### config.mk
export PLATFORM = ihp-sg13g2
export DESIGN_NAME = arbiter_grant_mux_flat
export DESIGN_NICKNAME = d
export VERILOG_FILES = /design/src/rtl/arbiter_grant_mux_if.sv /design/src/rtl/arbiter_grant_mux.sv /design/src/flat_wrapper.sv
export SDC_FILE = /design/constraint.sdc
export NUM_CORES = 1
export LEC_CHECK = 0
export BUFFER_PORTS_ARGS = -buffer_cell sg13g2_buf_2
export CAP_MARGIN = 15
export CORE_ASPECT_RATIO = 0.7
export CORE_UTILIZATION = 28
export DETAILED_ROUTE_END_ITERATION = 10
export SYNTH_ARGS = -nofsm -noshare
export SYNTH_HDL_FRONTEND = slang
export SYNTH_SLANG_ARGS = --single-unit
### constraint.sdc
create_clock -name clk -period 3.2 [get_ports clk]
set_input_delay 0 -clock clk [delete_from_list [all_inputs] [get_ports clk]]
set_output_delay 0 -clock clk [all_outputs]
set_load 0.05 [all_outputs]
### src/rtl/arbiter_grant_mux_if.sv
// Handshake bundle between requesters, the arbiter grant and the output buffer drain.
// slave is the arbiter_grant_mux side; master drives the requester/grant/drain side.
interface arbiter_grant_mux_if #(
  parameter int unsigned P_REQUESTER_NUM = 4,
  parameter int unsigned P_DATA_W        = 32,
  parameter int unsigned P_ID_W          = $clog2(P_REQUESTER_NUM)
);
  logic [P_REQUESTER_NUM-1:0]          req_valid;
  logic [P_REQUESTER_NUM*P_DATA_W-1:0] req_data;
  logic [P_REQUESTER_NUM-1:0]          req_ready;
  logic [P_REQUESTER_NUM-1:0]          request;
  logic [P_REQUESTER_NUM-1:0]          grant_valid;
  logic                                grant_ready;
  logic                                m_valid;
  logic [P_DATA_W-1:0]                 m_data;
  logic [P_ID_W-1:0]                   m_id;
  logic                                m_ready;

  modport slave (
    input  req_valid, req_data, grant_valid, m_ready,
    output req_ready, request, grant_ready, m_valid, m_data, m_id
  );

  modport master (
    output req_valid, req_data, grant_valid, m_ready,
    input  req_ready, request, grant_ready, m_valid, m_data, m_id
  );
endinterface

### src/rtl/arbiter_grant_mux.sv
// Moves the granted requester's payload, tagged with its index, into a 2-entry output FIFO.
// Optional per-requester saturating grant counters under `ARBITER_GRANT_STATS_EN.
module arbiter_grant_mux #(
  parameter int unsigned  P_REQUESTER_NUM = 4,
  parameter int unsigned  P_DATA_W        = 32,
  parameter int unsigned  P_STAT_W        = 16,
  localparam int unsigned P_ID_W          = $clog2(P_REQUESTER_NUM)
) (
  input  logic                    clk,
  input  logic                    rst,
  arbiter_grant_mux_if.slave      bus,
  output logic                    grant_err,
  input  logic [P_ID_W-1:0]       stat_sel,
  output logic [P_STAT_W-1:0]     stat_cnt
);

  typedef struct packed {
    logic [P_ID_W-1:0]   id;
    logic [P_DATA_W-1:0] data;
  } entry_t;

  entry_t      mem_q [2];
  logic [1:0]  count_q, count_d;
  logic        rd_ptr_q, wr_ptr_q;
  logic        grant_err_q;

  logic                       grant_onehot;
  logic [P_ID_W-1:0]          grant_idx;
  logic                       grant_req_valid;
  logic [P_DATA_W-1:0]        grant_data;
  logic                       push, pop;

  always_comb begin
    grant_onehot    = (|bus.grant_valid) &&
                      ((bus.grant_valid & (bus.grant_valid - P_REQUESTER_NUM'(1))) == '0);
    grant_idx       = '0;
    grant_req_valid = 1'b0;
    grant_data      = '0;
    for (int unsigned i = 0; i < P_REQUESTER_NUM; i++) begin
      if (bus.grant_valid[i]) begin
        grant_idx       = P_ID_W'(i);
        grant_req_valid = bus.req_valid[i];
        grant_data      = bus.req_data[i*P_DATA_W +: P_DATA_W];
      end
    end
  end

  // No ready-through-pop: a full buffer refuses grants even while draining.
  assign bus.grant_ready = !rst && (count_q != 2'd2);
  assign bus.req_ready   = (bus.grant_ready && grant_onehot) ? bus.grant_valid : '0;
  assign bus.request     = bus.req_valid;

  assign push = bus.grant_ready && grant_onehot && grant_req_valid;
  assign pop  = bus.m_valid && bus.m_ready;

  assign bus.m_valid = (count_q != 2'd0);
  assign bus.m_data  = mem_q[rd_ptr_q].data;
  assign bus.m_id    = mem_q[rd_ptr_q].id;
  assign grant_err   = grant_err_q;

  always_comb begin
    count_d = count_q;
    if (push && !pop) begin
      count_d = count_q + 2'd1;
    end else if (pop && !push) begin
      count_d = count_q - 2'd1;
    end
  end

  always_ff @(posedge clk) begin
    if (rst) begin
      mem_q[0]    <= '0;
      mem_q[1]    <= '0;
      count_q     <= 2'd0;
      rd_ptr_q    <= 1'b0;
      wr_ptr_q    <= 1'b0;
      grant_err_q <= 1'b0;
    end else begin
      if (push) begin
        mem_q[wr_ptr_q] <= '{id: grant_idx, data: grant_data};
        wr_ptr_q        <= ~wr_ptr_q;
      end
      if (pop) begin
        rd_ptr_q <= ~rd_ptr_q;
      end
      count_q <= count_d;
      if ((|bus.grant_valid) && !grant_onehot) begin
        grant_err_q <= 1'b1;
      end
    end
  end

`ifdef ARBITER_GRANT_STATS_EN
  logic [P_STAT_W-1:0] stat_q [P_REQUESTER_NUM];

  always_ff @(posedge clk) begin
    if (rst) begin
      for (int unsigned i = 0; i < P_REQUESTER_NUM; i++) begin
        stat_q[i] <= '0;
      end
    end else begin
      for (int unsigned i = 0; i < P_REQUESTER_NUM; i++) begin
        if (push && (grant_idx == P_ID_W'(i)) && (stat_q[i] != '1)) begin
          stat_q[i] <= stat_q[i] + P_STAT_W'(1);
        end
      end
    end
  end

  always_comb begin
    stat_cnt = '0;
    if (32'(stat_sel) < P_REQUESTER_NUM) begin
      stat_cnt = stat_q[stat_sel];
    end
  end
`else
  logic unused_stat_sel;
  assign unused_stat_sel = ^stat_sel;
  assign stat_cnt        = '0;
`endif

endmodule

### src/flat_wrapper.sv
// flat-port wrapper written by rule: the top's interface ports become plain ports
module arbiter_grant_mux_flat 
#(
  parameter int unsigned  P_REQUESTER_NUM = 4,
  parameter int unsigned  P_DATA_W        = 32,
  parameter int unsigned  P_STAT_W        = 16,
  localparam int unsigned P_ID_W          = $clog2(P_REQUESTER_NUM)
)
  (clk, rst, grant_err, stat_sel, stat_cnt, bus_req_valid, bus_req_data, bus_grant_valid, bus_m_ready, bus_req_ready, bus_request, bus_grant_ready, bus_m_valid, bus_m_data, bus_m_id);
  arbiter_grant_mux_if #(.P_REQUESTER_NUM(P_REQUESTER_NUM), .P_DATA_W(P_DATA_W)) bus_i ();
  input  logic clk;
  input  logic rst;
  output logic grant_err;
  input  logic [P_ID_W-1:0] stat_sel;
  output logic [P_STAT_W-1:0] stat_cnt;
  input wire logic [$bits(bus_i.req_valid)-1:0] bus_req_valid;
  input wire logic [$bits(bus_i.req_data)-1:0] bus_req_data;
  input wire logic [$bits(bus_i.grant_valid)-1:0] bus_grant_valid;
  input wire logic [$bits(bus_i.m_ready)-1:0] bus_m_ready;
  output wire logic [$bits(bus_i.req_ready)-1:0] bus_req_ready;
  output wire logic [$bits(bus_i.request)-1:0] bus_request;
  output wire logic [$bits(bus_i.grant_ready)-1:0] bus_grant_ready;
  output wire logic [$bits(bus_i.m_valid)-1:0] bus_m_valid;
  output wire logic [$bits(bus_i.m_data)-1:0] bus_m_data;
  output wire logic [$bits(bus_i.m_id)-1:0] bus_m_id;
  assign bus_i.req_valid = bus_req_valid;
  assign bus_i.req_data = bus_req_data;
  assign bus_i.grant_valid = bus_grant_valid;
  assign bus_i.m_ready = bus_m_ready;
  assign bus_req_ready = bus_i.req_ready;
  assign bus_request = bus_i.request;
  assign bus_grant_ready = bus_i.grant_ready;
  assign bus_m_valid = bus_i.m_valid;
  assign bus_m_data = bus_i.m_data;
  assign bus_m_id = bus_i.m_id;
  arbiter_grant_mux #(.P_REQUESTER_NUM(P_REQUESTER_NUM), .P_DATA_W(P_DATA_W), .P_STAT_W(P_STAT_W)) u_core (.clk(clk), .rst(rst), .bus(bus_i), .grant_err(grant_err), .stat_sel(stat_sel), .stat_cnt(stat_cnt));
endmodule
---- After elaboration in Yosys (flattened, before gate mapping) ----
Memories as Yosys holds them, arrays and structs flattened. A register that Yosys moved wholly into a read port is not among the register bits.
Cells that the tools add are included.
storage, ports and cells
  bits in registers ....................... 5
  RAM bits ................................ 68
  input bits .............................. 141
  output and inout bits ................... 61
  word-level logic and storage cells ...... 53
  memories kept ........................... 1
memory list
  name          words  width  read ports  clocked after Yosys merged registers in  wr ports  line                     text
  u_core.mem_q  2      34     1           1                                        2         arbiter_grant_mux.sv:22  entry_t mem_q [2];
operators by class
  add/subtract/negate cells ............... 3
  eq/ne operators ......................... 1
  multiplexer cells ....................... 24
  bitwise logic cells ..................... 3
  reductions and logical operators ........ 17
operators by type and width
  cell                 count
  $mux 32              4
  $mux 34              1
  $reduce_or 34->1     1
  $mux 1               14
  $logic_and 1x1->1    8
  $mux 2               4
  $and 4x4->4          1
  $logic_not 1->1      4
  $logic_not 4->1      1
  $mux 4               1
  $reduce_bool 2->1    2
  $reduce_or 4->1      1
  $sub 4x1->4 const B  1
  $add 2x1->2 const B  1
  $ne 2x2->1 const B   1
  $not 1->1            2
  $sub 2x1->2 const B  1

---- Logic depth before layout (Yosys ltp) ----
Gate-level depths: netlist of the first run.
  word-level depth ........................ 11
  depth in mapped cells ................... 8
  mapped depth without buffers ............ 5

---- Least setup slack after synthesis of the first run ----
Ideal clock, no wire load.
  path type ............................... flip-flop to flip-flop
  start point ............................. register u_core.count_q[1]
  end point ............................... memory u_core.mem_q[0][33] (netlist bit)
  setup time .............................. 0.122 ns
  arrival ................................. 1.206 ns
  required time ........................... 3.078 ns
  setup slack ............................. 1.872 ns
  cell stages (with the launch flop) ...... 8
  buffers on the path ..................... 2
  clock period less this slack ............ 1.328 ns
  path through ............................ dfrbpq_1 > nor2b_1 > or3_1 > nor4_2 > nor2b_2 > buf_8 > buf_16 > mux2_1
RTL lines
  what                      line                     text
  start: declaration        arbiter_grant_mux.sv:23  logic [1:0] count_q, count_d;
  start signal: assignment  arbiter_grant_mux.sv:86  count_q <= count_d;
  end: declaration          arbiter_grant_mux.sv:22

==> results of run 1 <==
## power groups by stage
stage / registers (uW) / logic [uW] / clock network, uW
3_5_place_dp: 1320 / 379 / 0
6_report: 1310 / 386 / 1070
2_1_floorplan: 1320 / 261 / 0
4_1_cts: 1310 / 387 / 1090
3_3_place_gp: 1320 / 375 / 0
5_1_grt: 1320 / 419 / 1130
## cell families after synthesis
kind of cell              Yosys count  share of synthesized area
AOI/OAI and AO/OA                  73                      0.113
xor gates and xnor gates            2                    0.00335
buffers and inverters              68                     0.0843
DFF                                74                      0.419
muxes                             102                      0.214
other                               2                    0.00168
and+or+nand+nor                   163                      0.165
## synth_stat cells
cell type / count
a21o_1: 35
a21oi_1: 1
a221oi_1: 35
and2_1: 3
buf_1: 52
buf_16: 3
buf_2: 1
buf_4: 1
buf_8: 7
dfrbpq_1: 74
inv_1: 3
inv_4: 1
mux2_1: 102
nand2_1: 5
nand2b_1: 2
nor2_1: 41
nor2_2: 1
nor2b_1: 70
nor2b_2: 1
nor3_1: 35
nor3_2: 1
nor4_1: 1
nor4_2: 1
o21ai_1: 2
or2_1: 1
or3_1: 1
tiehi: 1
tielo: 1
xnor2_1: 1
xor2_1: 1
## repair_timing
item                                   4_1_cts  5_1_grt
hold buffers                                 9        3
resized for setup                            0        0
endpoints found under the hold margin       15        3
setup endpoints to repair                    0        0
## metal layers
layer / wire, um / vias to the layer above
Metal5: 0 / -
Metal4: 302 / 0
Metal3: 10300 / 38
Metal2: 11800 / 1854
Metal1: - / 2248
## area by class of cell
class	count	area, um2	area share
sequential	74	3630	0.311
clock buffer	17	749	0.0644
multi-input combinational	340	4290	0.368
tie	90	653	0.0561
clock inverter	6	32.7	0.00280
timing repair buffer	252	2270	0.195
inverter	4	27.2	0.00234
## per-stage QoR
step                instance area, um2  setup WS, ns  cells  hold slack, ns  total power [uW]
global route                     11600          1.13    783         0.00360              2860
global placement                 10700          1.09    748           0.196              1700
finish                           11600          1.23    783          0.0205              2770
CTS                              11600          1.24    780         0.00134              2790
floorplan                         9290          1.87    572           0.150              1580
detailed placement               10700          1.04    748           0.195              1700
## placed cells by master (no fill, tap or decap)
master           n
a21o_1          35
a21oi_1          1
a221oi_1        35
and2_1           3
buf_1           56
buf_16          16
buf_2          184
buf_8            1
dfrbpq_1        74
dlygate4sd3_1   12
inv_1            9
inv_4            1
mux2_1         102
nand2_1          5
nand2b_1         2
nor2_1          41
nor2_2           1
nor2b_1         70
nor2b_2          1
nor3_1          35
nor3_2           1
nor4_1           1
nor4_2           1
o21ai_1          2
or2_1            1
or3_1            1
tiehi           74
tielo           16
xnor2_1          1
xor2_1           1
## state kept, by name, indices dropped and copies added, names as in the netlist, named ones only
register / flops
u_core.rd_ptr_q: 1
u_core.grant_err: 1
u_core.mem_q: 68
u_core.count_q: 2
u_core.wr_ptr_q: 1
## final timing paths
check                         start                   to
setup reg to reg  u_core.count_q[1]  u_core.mem_q[0][12]
hold / removal    bus_req_data[124]  u_core.mem_q[0][28]
hold reg to reg    u_core.grant_err     u_core.grant_err
setup / recovery  u_core.count_q[1]  u_core.mem_q[0][12]
## worst max-delay path, stage by stage, from the launching register on
cell	delay, ns
dfrbpq_1	0.18
nor2b_1	0.11
or3_1	0.20
nor4_2	0.34
nor2b_2	0.33
buf_2	0.22
buf_1	0.25
mux2_1	0.21
==> results.rst, run 1 <==
.. list-table::
   :header-rows: 1

   * - Metric
     - Value
   * - Result of the run
     - complete, but fails checks
   * - Violations in the final reports
     - fanout limit
   * - Kind of path behind the tightest hold check
     - in -> reg
   * - Number of antenna violations at the first check in global routing
     - 0
   * - Number of fillers in the final layout
     - 1922
   * - Most area-consuming cells after synthesis
     - dfrbpq_1 42%, mux2_1 21%, nor2b_1 7.3%
   * - Placement Rows
     - 38
   * - Detailed-route DRC error count
     - 0
   * - Final standard cell utilization of the core
     - 0.386
   * - Sum Neg Setup Slack
     - 0 ns
   * - # Max-Cap Violations
     - 0
   * - Total congestion overflow
     - 0
   * - Share of total power consumed by net switching
     - 0.197
   * - Router iterations before antenna repair
     - 4
   * - Detailed Route WL
     - 22.4 mm
   * - Pin count of the biggest net entering global routing
     - 17
   * - CP Class
     - reg -> reg
   * - Register-to-Register Setup Slack
     - 1.23 ns
   * - Iteration-0 DRC Markers
     - 161
   * - TritonCTS clock tree
     - done
   * - Hold Path Depth
     - 3
   * - CP endpoint kind
     - flip-flop
   * - Peak VDD IR
     - 0.00232 V
   * - Area leader, netlist
     - dfrbpq_1
   * - Clock skew after layout
     - 0.00720 ns
   * - Total of endpoints with negative setup slack in the final report
     - 0
   * - Part of the total power dissipated in the clock network
     - 0.387
   * - Worst Reg-to-Reg Cells
     - 7
   * - Port Buffers
     - 183
   * - Sequential-to-total area share from yosys stat
     - 0.419
   * - Relative contribution of sequential cells to total power
     - 0.474
   * - Maximum clock insertion buffer count
     - 2
   * - Vias post-DR
     - 4140
   * - Floorplan die area
     - 44600 um2
   * - Buffers inserted during post-CTS setup optimization
     - 0
   * - Share of cells above drive strength 1
     - 0.263
   * - Routed wire per std cell
     - 28.6 um
   * - Arrival time of data at the critical path endpoint
     - 2.14 ns
   * - Sinks on the clock net
     - 74
   * - WP data required
     - 3.37 ns
   * - Biggest fanout along the worst timing path
     - 8
   * - Metal2 demand-to-capacity share in global routing
     - 0.155
   * - Clock slew at reported path FFs
     - 0.03 ns
   * - Startpoint kind of the worst setup timing path
     - flip-flop
   * - RePlAce Congestion
     - 0.574
   * - Well-tap cell count
     - 0
   * - Internal power
     - 2220 uW
   * - Inserted Diodes
     - 0
   * - Timing-limited maximum frequency
     - 508 MHz
   * - Post-detailed-route via-to-cell ratio
     - 5.29
   * - Flip-flop and latch count after synthesis
     - 74
   * - Initial standard-cell utilization of the core
     - 0.287
   * - Count of endpoints failing hold in the final timing report
     - 0
   * - Mapped Avg Cell Area
     - 17.9 um2
   * - Metal4 usage in global routing
     - 0.000689
   * - Ratio of total power to cell area
     - 238 nW/um2
   * - Worst rel slew slack
     - 0.857
   * - Placed wire-length estimate
     - 18.7 mm
   * - Antenna violation net count after detailed routing
     - 0
   * - Depth of the CTS H-tree
     - 4
   * - Number of max-slew violations in the final report
     - 0
   * - Overall fraction of global-route tracks in use
     - 0.0657
   * - Metal3 Resource Use GR
     - 0.112
   * - Proportion of power drawn by combinational gates
     - 0.139
   * - TritonCTS Buffers
     - 17
   * - Yosys top cell area share
     - 0.419
   * - P&R area growth vs syn
     - 34.5%
   * - Leakage power summed over all cells
     - 1.22 uW
   * - Wire length of the first global-routing pass
     - 32.8 mm
   * - Count of synthesis-stage warnings from yosys
     - 1
   * - Number of different library cells in the post-synthesis netlist
     - 30
   * - Shortest clock period the worst path allows after layout
     - 1.97 ns
   * - Netlist area before placement
     - 8650 um2
   * - Worst Max-Slew Pin Slew
     - 0.359 ns
   * - Floorplan core area
     - 30100 um2
   * - Peak-usage layer in the global routing report
     - Metal2
   * - Die height
     - 182 um
   * - Clock latency on the worst-skew pair
     - 0.30 ns
   * - Setup repair after global routing missed its margin
     - false
   * - Root buffer cell
     - buf_8
   * - Number of nets in the layout
     - 920
   * - Number of instances in the synthesized netlist
     - 484
   * - Number of max-fanout violations in the final report
     - 1
   * - Net switching power of the design
     - 546 uW
   * - Vias in the first global route
     - 4523
   * - Ratio of final minimum period to clock period
     - 0.615
   * - Die W
     - 245 um
   * - Io pins
     - 202
No activity file was read; power rests on OpenSTA's default activity.
==> inputs of run 2 (changes only) <==
==> constraint.sdc (replaced) <==
create_clock -name clk -period 1.9 [get_ports clk]
set_input_delay 0 -clock clk [delete_from_list [all_inputs] [get_ports clk]]
set_output_delay 0 -clock clk [all_outputs]
set_load 0.05 [all_outputs]
==> results.rst, run 2 (synthesis gave the netlist of run 1 again) <==
.. list-table::
   :header-rows: 1

   * - Metric
     - Value
   * - Iteration-0 DRC Markers
     - 189
   * - Clock slew at reported path FFs
     - 0.03 ns
   * - Max FFs per register
     - 68
   * - Initial standard-cell utilization of the core
     - 0.287
   * - Cell type group with the largest total delay on the critical path
     - simple AND/OR/NAND/NOR gates
   * - Worst Reg-to-Reg Cells
     - 7
   * - Count of endpoints failing hold in the final timing report
     - 0
   * - TritonCTS clock tree
     - done
   * - Post-detailed-route via-to-cell ratio
     - 5.29
   * - Setup repair after global routing missed its margin
     - false
   * - # Max-Cap Violations
     - 0
   * - CP max stage cell
     - buf_1
   * - Maximum clock insertion buffer count
     - 2
   * - Router iterations before antenna repair
     - 4
   * - Ratio of final minimum period to clock period
     - 0.833
   * - Depth of the CTS H-tree
     - 4
   * - Vias post-DR
     - 4152
   * - Routed wire per std cell
     - 28.6 um
   * - Overall fraction of global-route tracks in use
     - 0.0663
   * - Proportion of power drawn by combinational gates
     - 0.139
   * - Sinks on the clock net
     - 74
   * - CP endpoint kind
     - flip-flop
   * - Root buffer cell
     - buf_8
   * - Top register by number of flip-flops
     - u_core.mem_q
   * - Share of total power consumed by net switching
     - 0.197
   * - Kind of path behind the tightest hold check
     - in -> reg
   * - Worst Max-Slew Pin Slew
     - 0.320 ns
   * - RePlAce Congestion
     - 0.576
   * - Total of endpoints with negative setup slack in the final report
     - 0
   * - Relative contribution of sequential cells to total power
     - 0.474
   * - Shortest clock period the worst path allows after layout
     - 1.58 ns
   * - Post-layout power
     - 4670 uW
   * - Floorplan die area
     - 44600 um2
   * - Number of max-fanout violations in the final report
     - 1
   * - Placement Rows
     - 38
   * - CP Buf/Inv Count
     - 2
   * - TritonCTS Buffers
     - 17
   * - Cts repair resizes
     - 0
   * - Chain of cells forming the critical path
     - nor2b_1 > or3_1 > nor4_2 > buf_1 > nand2_1 > buf_1 > mux2_1
   * - Timing-limited maximum frequency
     - 632 MHz
   * - Pin count of the biggest net entering global routing
     - 17
   * - Ratio of total power to cell area
     - 400 nW/um2
   * - Internal power
     - 3750 uW
   * - P&R area growth vs syn
     - 34.8%
   * - Total congestion overflow
     - 0
   * - WP data required
     - 2.07 ns
   * - Number of max-slew violations in the final report
     - 0
   * - Cell Count Post-Placement
     - 750
   * - Well-tap cell count
     - 0
   * - Vias in the first global route
     - 4566
   * - Io pins
     - 202
   * - Placed wire-length estimate
     - 18.8 mm
   * - Largest stage delay on the critical path
     - 0.24 ns
   * - Top Registers
     - u_core.mem_q: 68 flops, u_core.count_q: 2 flops
   * - Share of cells above drive strength 1
     - 0.266
   * - Worst rel slew slack
     - 0.872
   * - Port Buffers
     - 183
   * - Start of the worst register-to-register path
     - u_core.count_q[1]
   * - Combined area of the multi-input logic cells
     - 4290 um2
   * - Leakage power summed over all cells
     - 1.22 uW
   * - Peak VDD IR
     - 0.00601 V
   * - Floorplan core area
     - 30100 um2
   * - Clock latency on the worst-skew pair
     - 0.30 ns
   * - Register-to-Register Setup Slack
     - 0.32 ns
   * - Hold path startpoint
     - bus_req_data[100]
   * - Sequential cell area
     - 3630 um2
   * - Detailed-route DRC error count
     - 0
   * - Part of the total power dissipated in the clock network
     - 0.386
   * - Commonest non-fill, non-tap cell in the layout
     - buf_2
   * - Number of nets in the layout
     - 922
   * - Final cell count without fillers
     - 785
   * - Detailed Route WL
     - 22.4 mm
   * - Most used cells in the layout excluding fill and tap cells
     - 187 x buf_2, 102 x mux2_1, 74 x dfrbpq_1, 74 x tiehi, 70 x nor2b_1
   * - Result of the run
     - complete, but fails checks
   * - Clock skew after layout
     - 0.0103 ns
   * - End of the worst register-to-register path
     - u_core.mem_q[1][26]
   * - Violations in the final reports
     - fanout limit
   * - Hold Path Depth
     - 3
   * - Net switching power of the design
     - 922 uW
   * - Die W
     - 245 um
   * - CP Class
     - reg -> reg
   * - Wire length of the first global-routing pass
     - 33.0 mm
   * - Arrival time of data at the critical path endpoint
     - 1.76 ns
   * - Sum Neg Setup Slack
     - 0 ns
   * - Antenna violation net count after detailed routing
     - 0
   * - Die height
     - 182 um
   * - Cell type with the highest occurrence count on the critical path
     - buf_1
   * - Number of antenna violations at the first check in global routing
     - 0
   * - Number of fillers in the final layout
     - 1908
   * - Sink of the worst hold path
     - u_core.mem_q[0][4]
   * - Inserted Diodes
     - 0
   * - Startpoint kind of the worst setup timing path
     - flip-flop
   * - Biggest fanout along the worst timing path
     - 8
run 2: how the worst max path moves through the flow:
stage / slack, ns / depth (start not counted) / end / start
2_1_floorplan: 0.57 / 7 / u_core.mem_q[0][33] / u_core.count_q[1]
3_3_place_gp: 0.30 / 9 / u_core.mem_q[1][11] / bus_grant_valid[2]
3_5_place_dp: 0.23 / 9 / u_core.mem_q[1][26] / bus_grant_valid[2]
4_1_cts: 0.28 / 7 / u_core.mem_q[1][26] / u_core.count_q[1]
5_1_grt: 0.14 / 7 / u_core.mem_q[1][26] / u_core.count_q[1]
6_report: 0.32 / 7 / u_core.mem_q[1][26] / u_core.count_q[1]
run 2: metrics by stage:
step	utilization	worst slack (ns)	area (um2)	hold slack, ns
5_1_grt	0.387	0.144	11700	0.00971
3_3_place_gp	0.355	0.300	10700	0.195
6_report	0.387	0.317	11700	0.0165
2_1_floorplan	-	0.572	9290	0.150
4_1_cts	0.386	0.283	11600	0.000469
3_5_place_dp	0.355	0.234	10700	0.195
run 2: final cells by class:
type / instances / area share
Clock buffer: 17 / 0.0642
Clock inverter: 6 / 0.00280
Inverter: 4 / 0.00233
Multi-Input combinational cell: 340 / 0.367
Sequential cell: 74 / 0.311
Tie cell: 90 / 0.0560
Timing Repair Buffer: 254 / 0.196
run 2: repair_timing:
| item | 4_1_cts | 5_1_grt |
|---|---|---|
| setup buffers | 0 | 0 |
| endpoints found under the hold margin | 16 | 4 |
| hold buffers | 9 | 3 |
| endpoints found under the setup margin | 0 | 0 |
run 2: power by group through the flow:
stage	clock network, uW	registers (uW)	logic [uW]
final	1800	2210	652
after floorplan	0	2230	439
after global routing	1900	2220	707
after CTS	1840	2210	652
after detailed placement	0	2230	637
after global placement	0	2230	632
run 2: worst register-to-register path, stage delays in order, from the launching register on:
cell and delay (ns):
dfrbpq_1 0.18, nor2b_1 0.11, or3_1 0.20, nor4_2 0.16
buf_1 0.18, nand2_1 0.20, buf_1 0.25, mux2_1 0.19
run 2: routing by layer:
| layer | up-vias | wire [um] | global-route usage |
|---|---|---|---|
| Metal5 | - | 0 | 0 |
| Metal4 | 0 | 281 | 0.000689 |
| Metal3 | 45 | 10500 | 0.115 |
| Metal2 | 1843 | 11700 | 0.154 |
| Metal1 | 2264 | - | - |
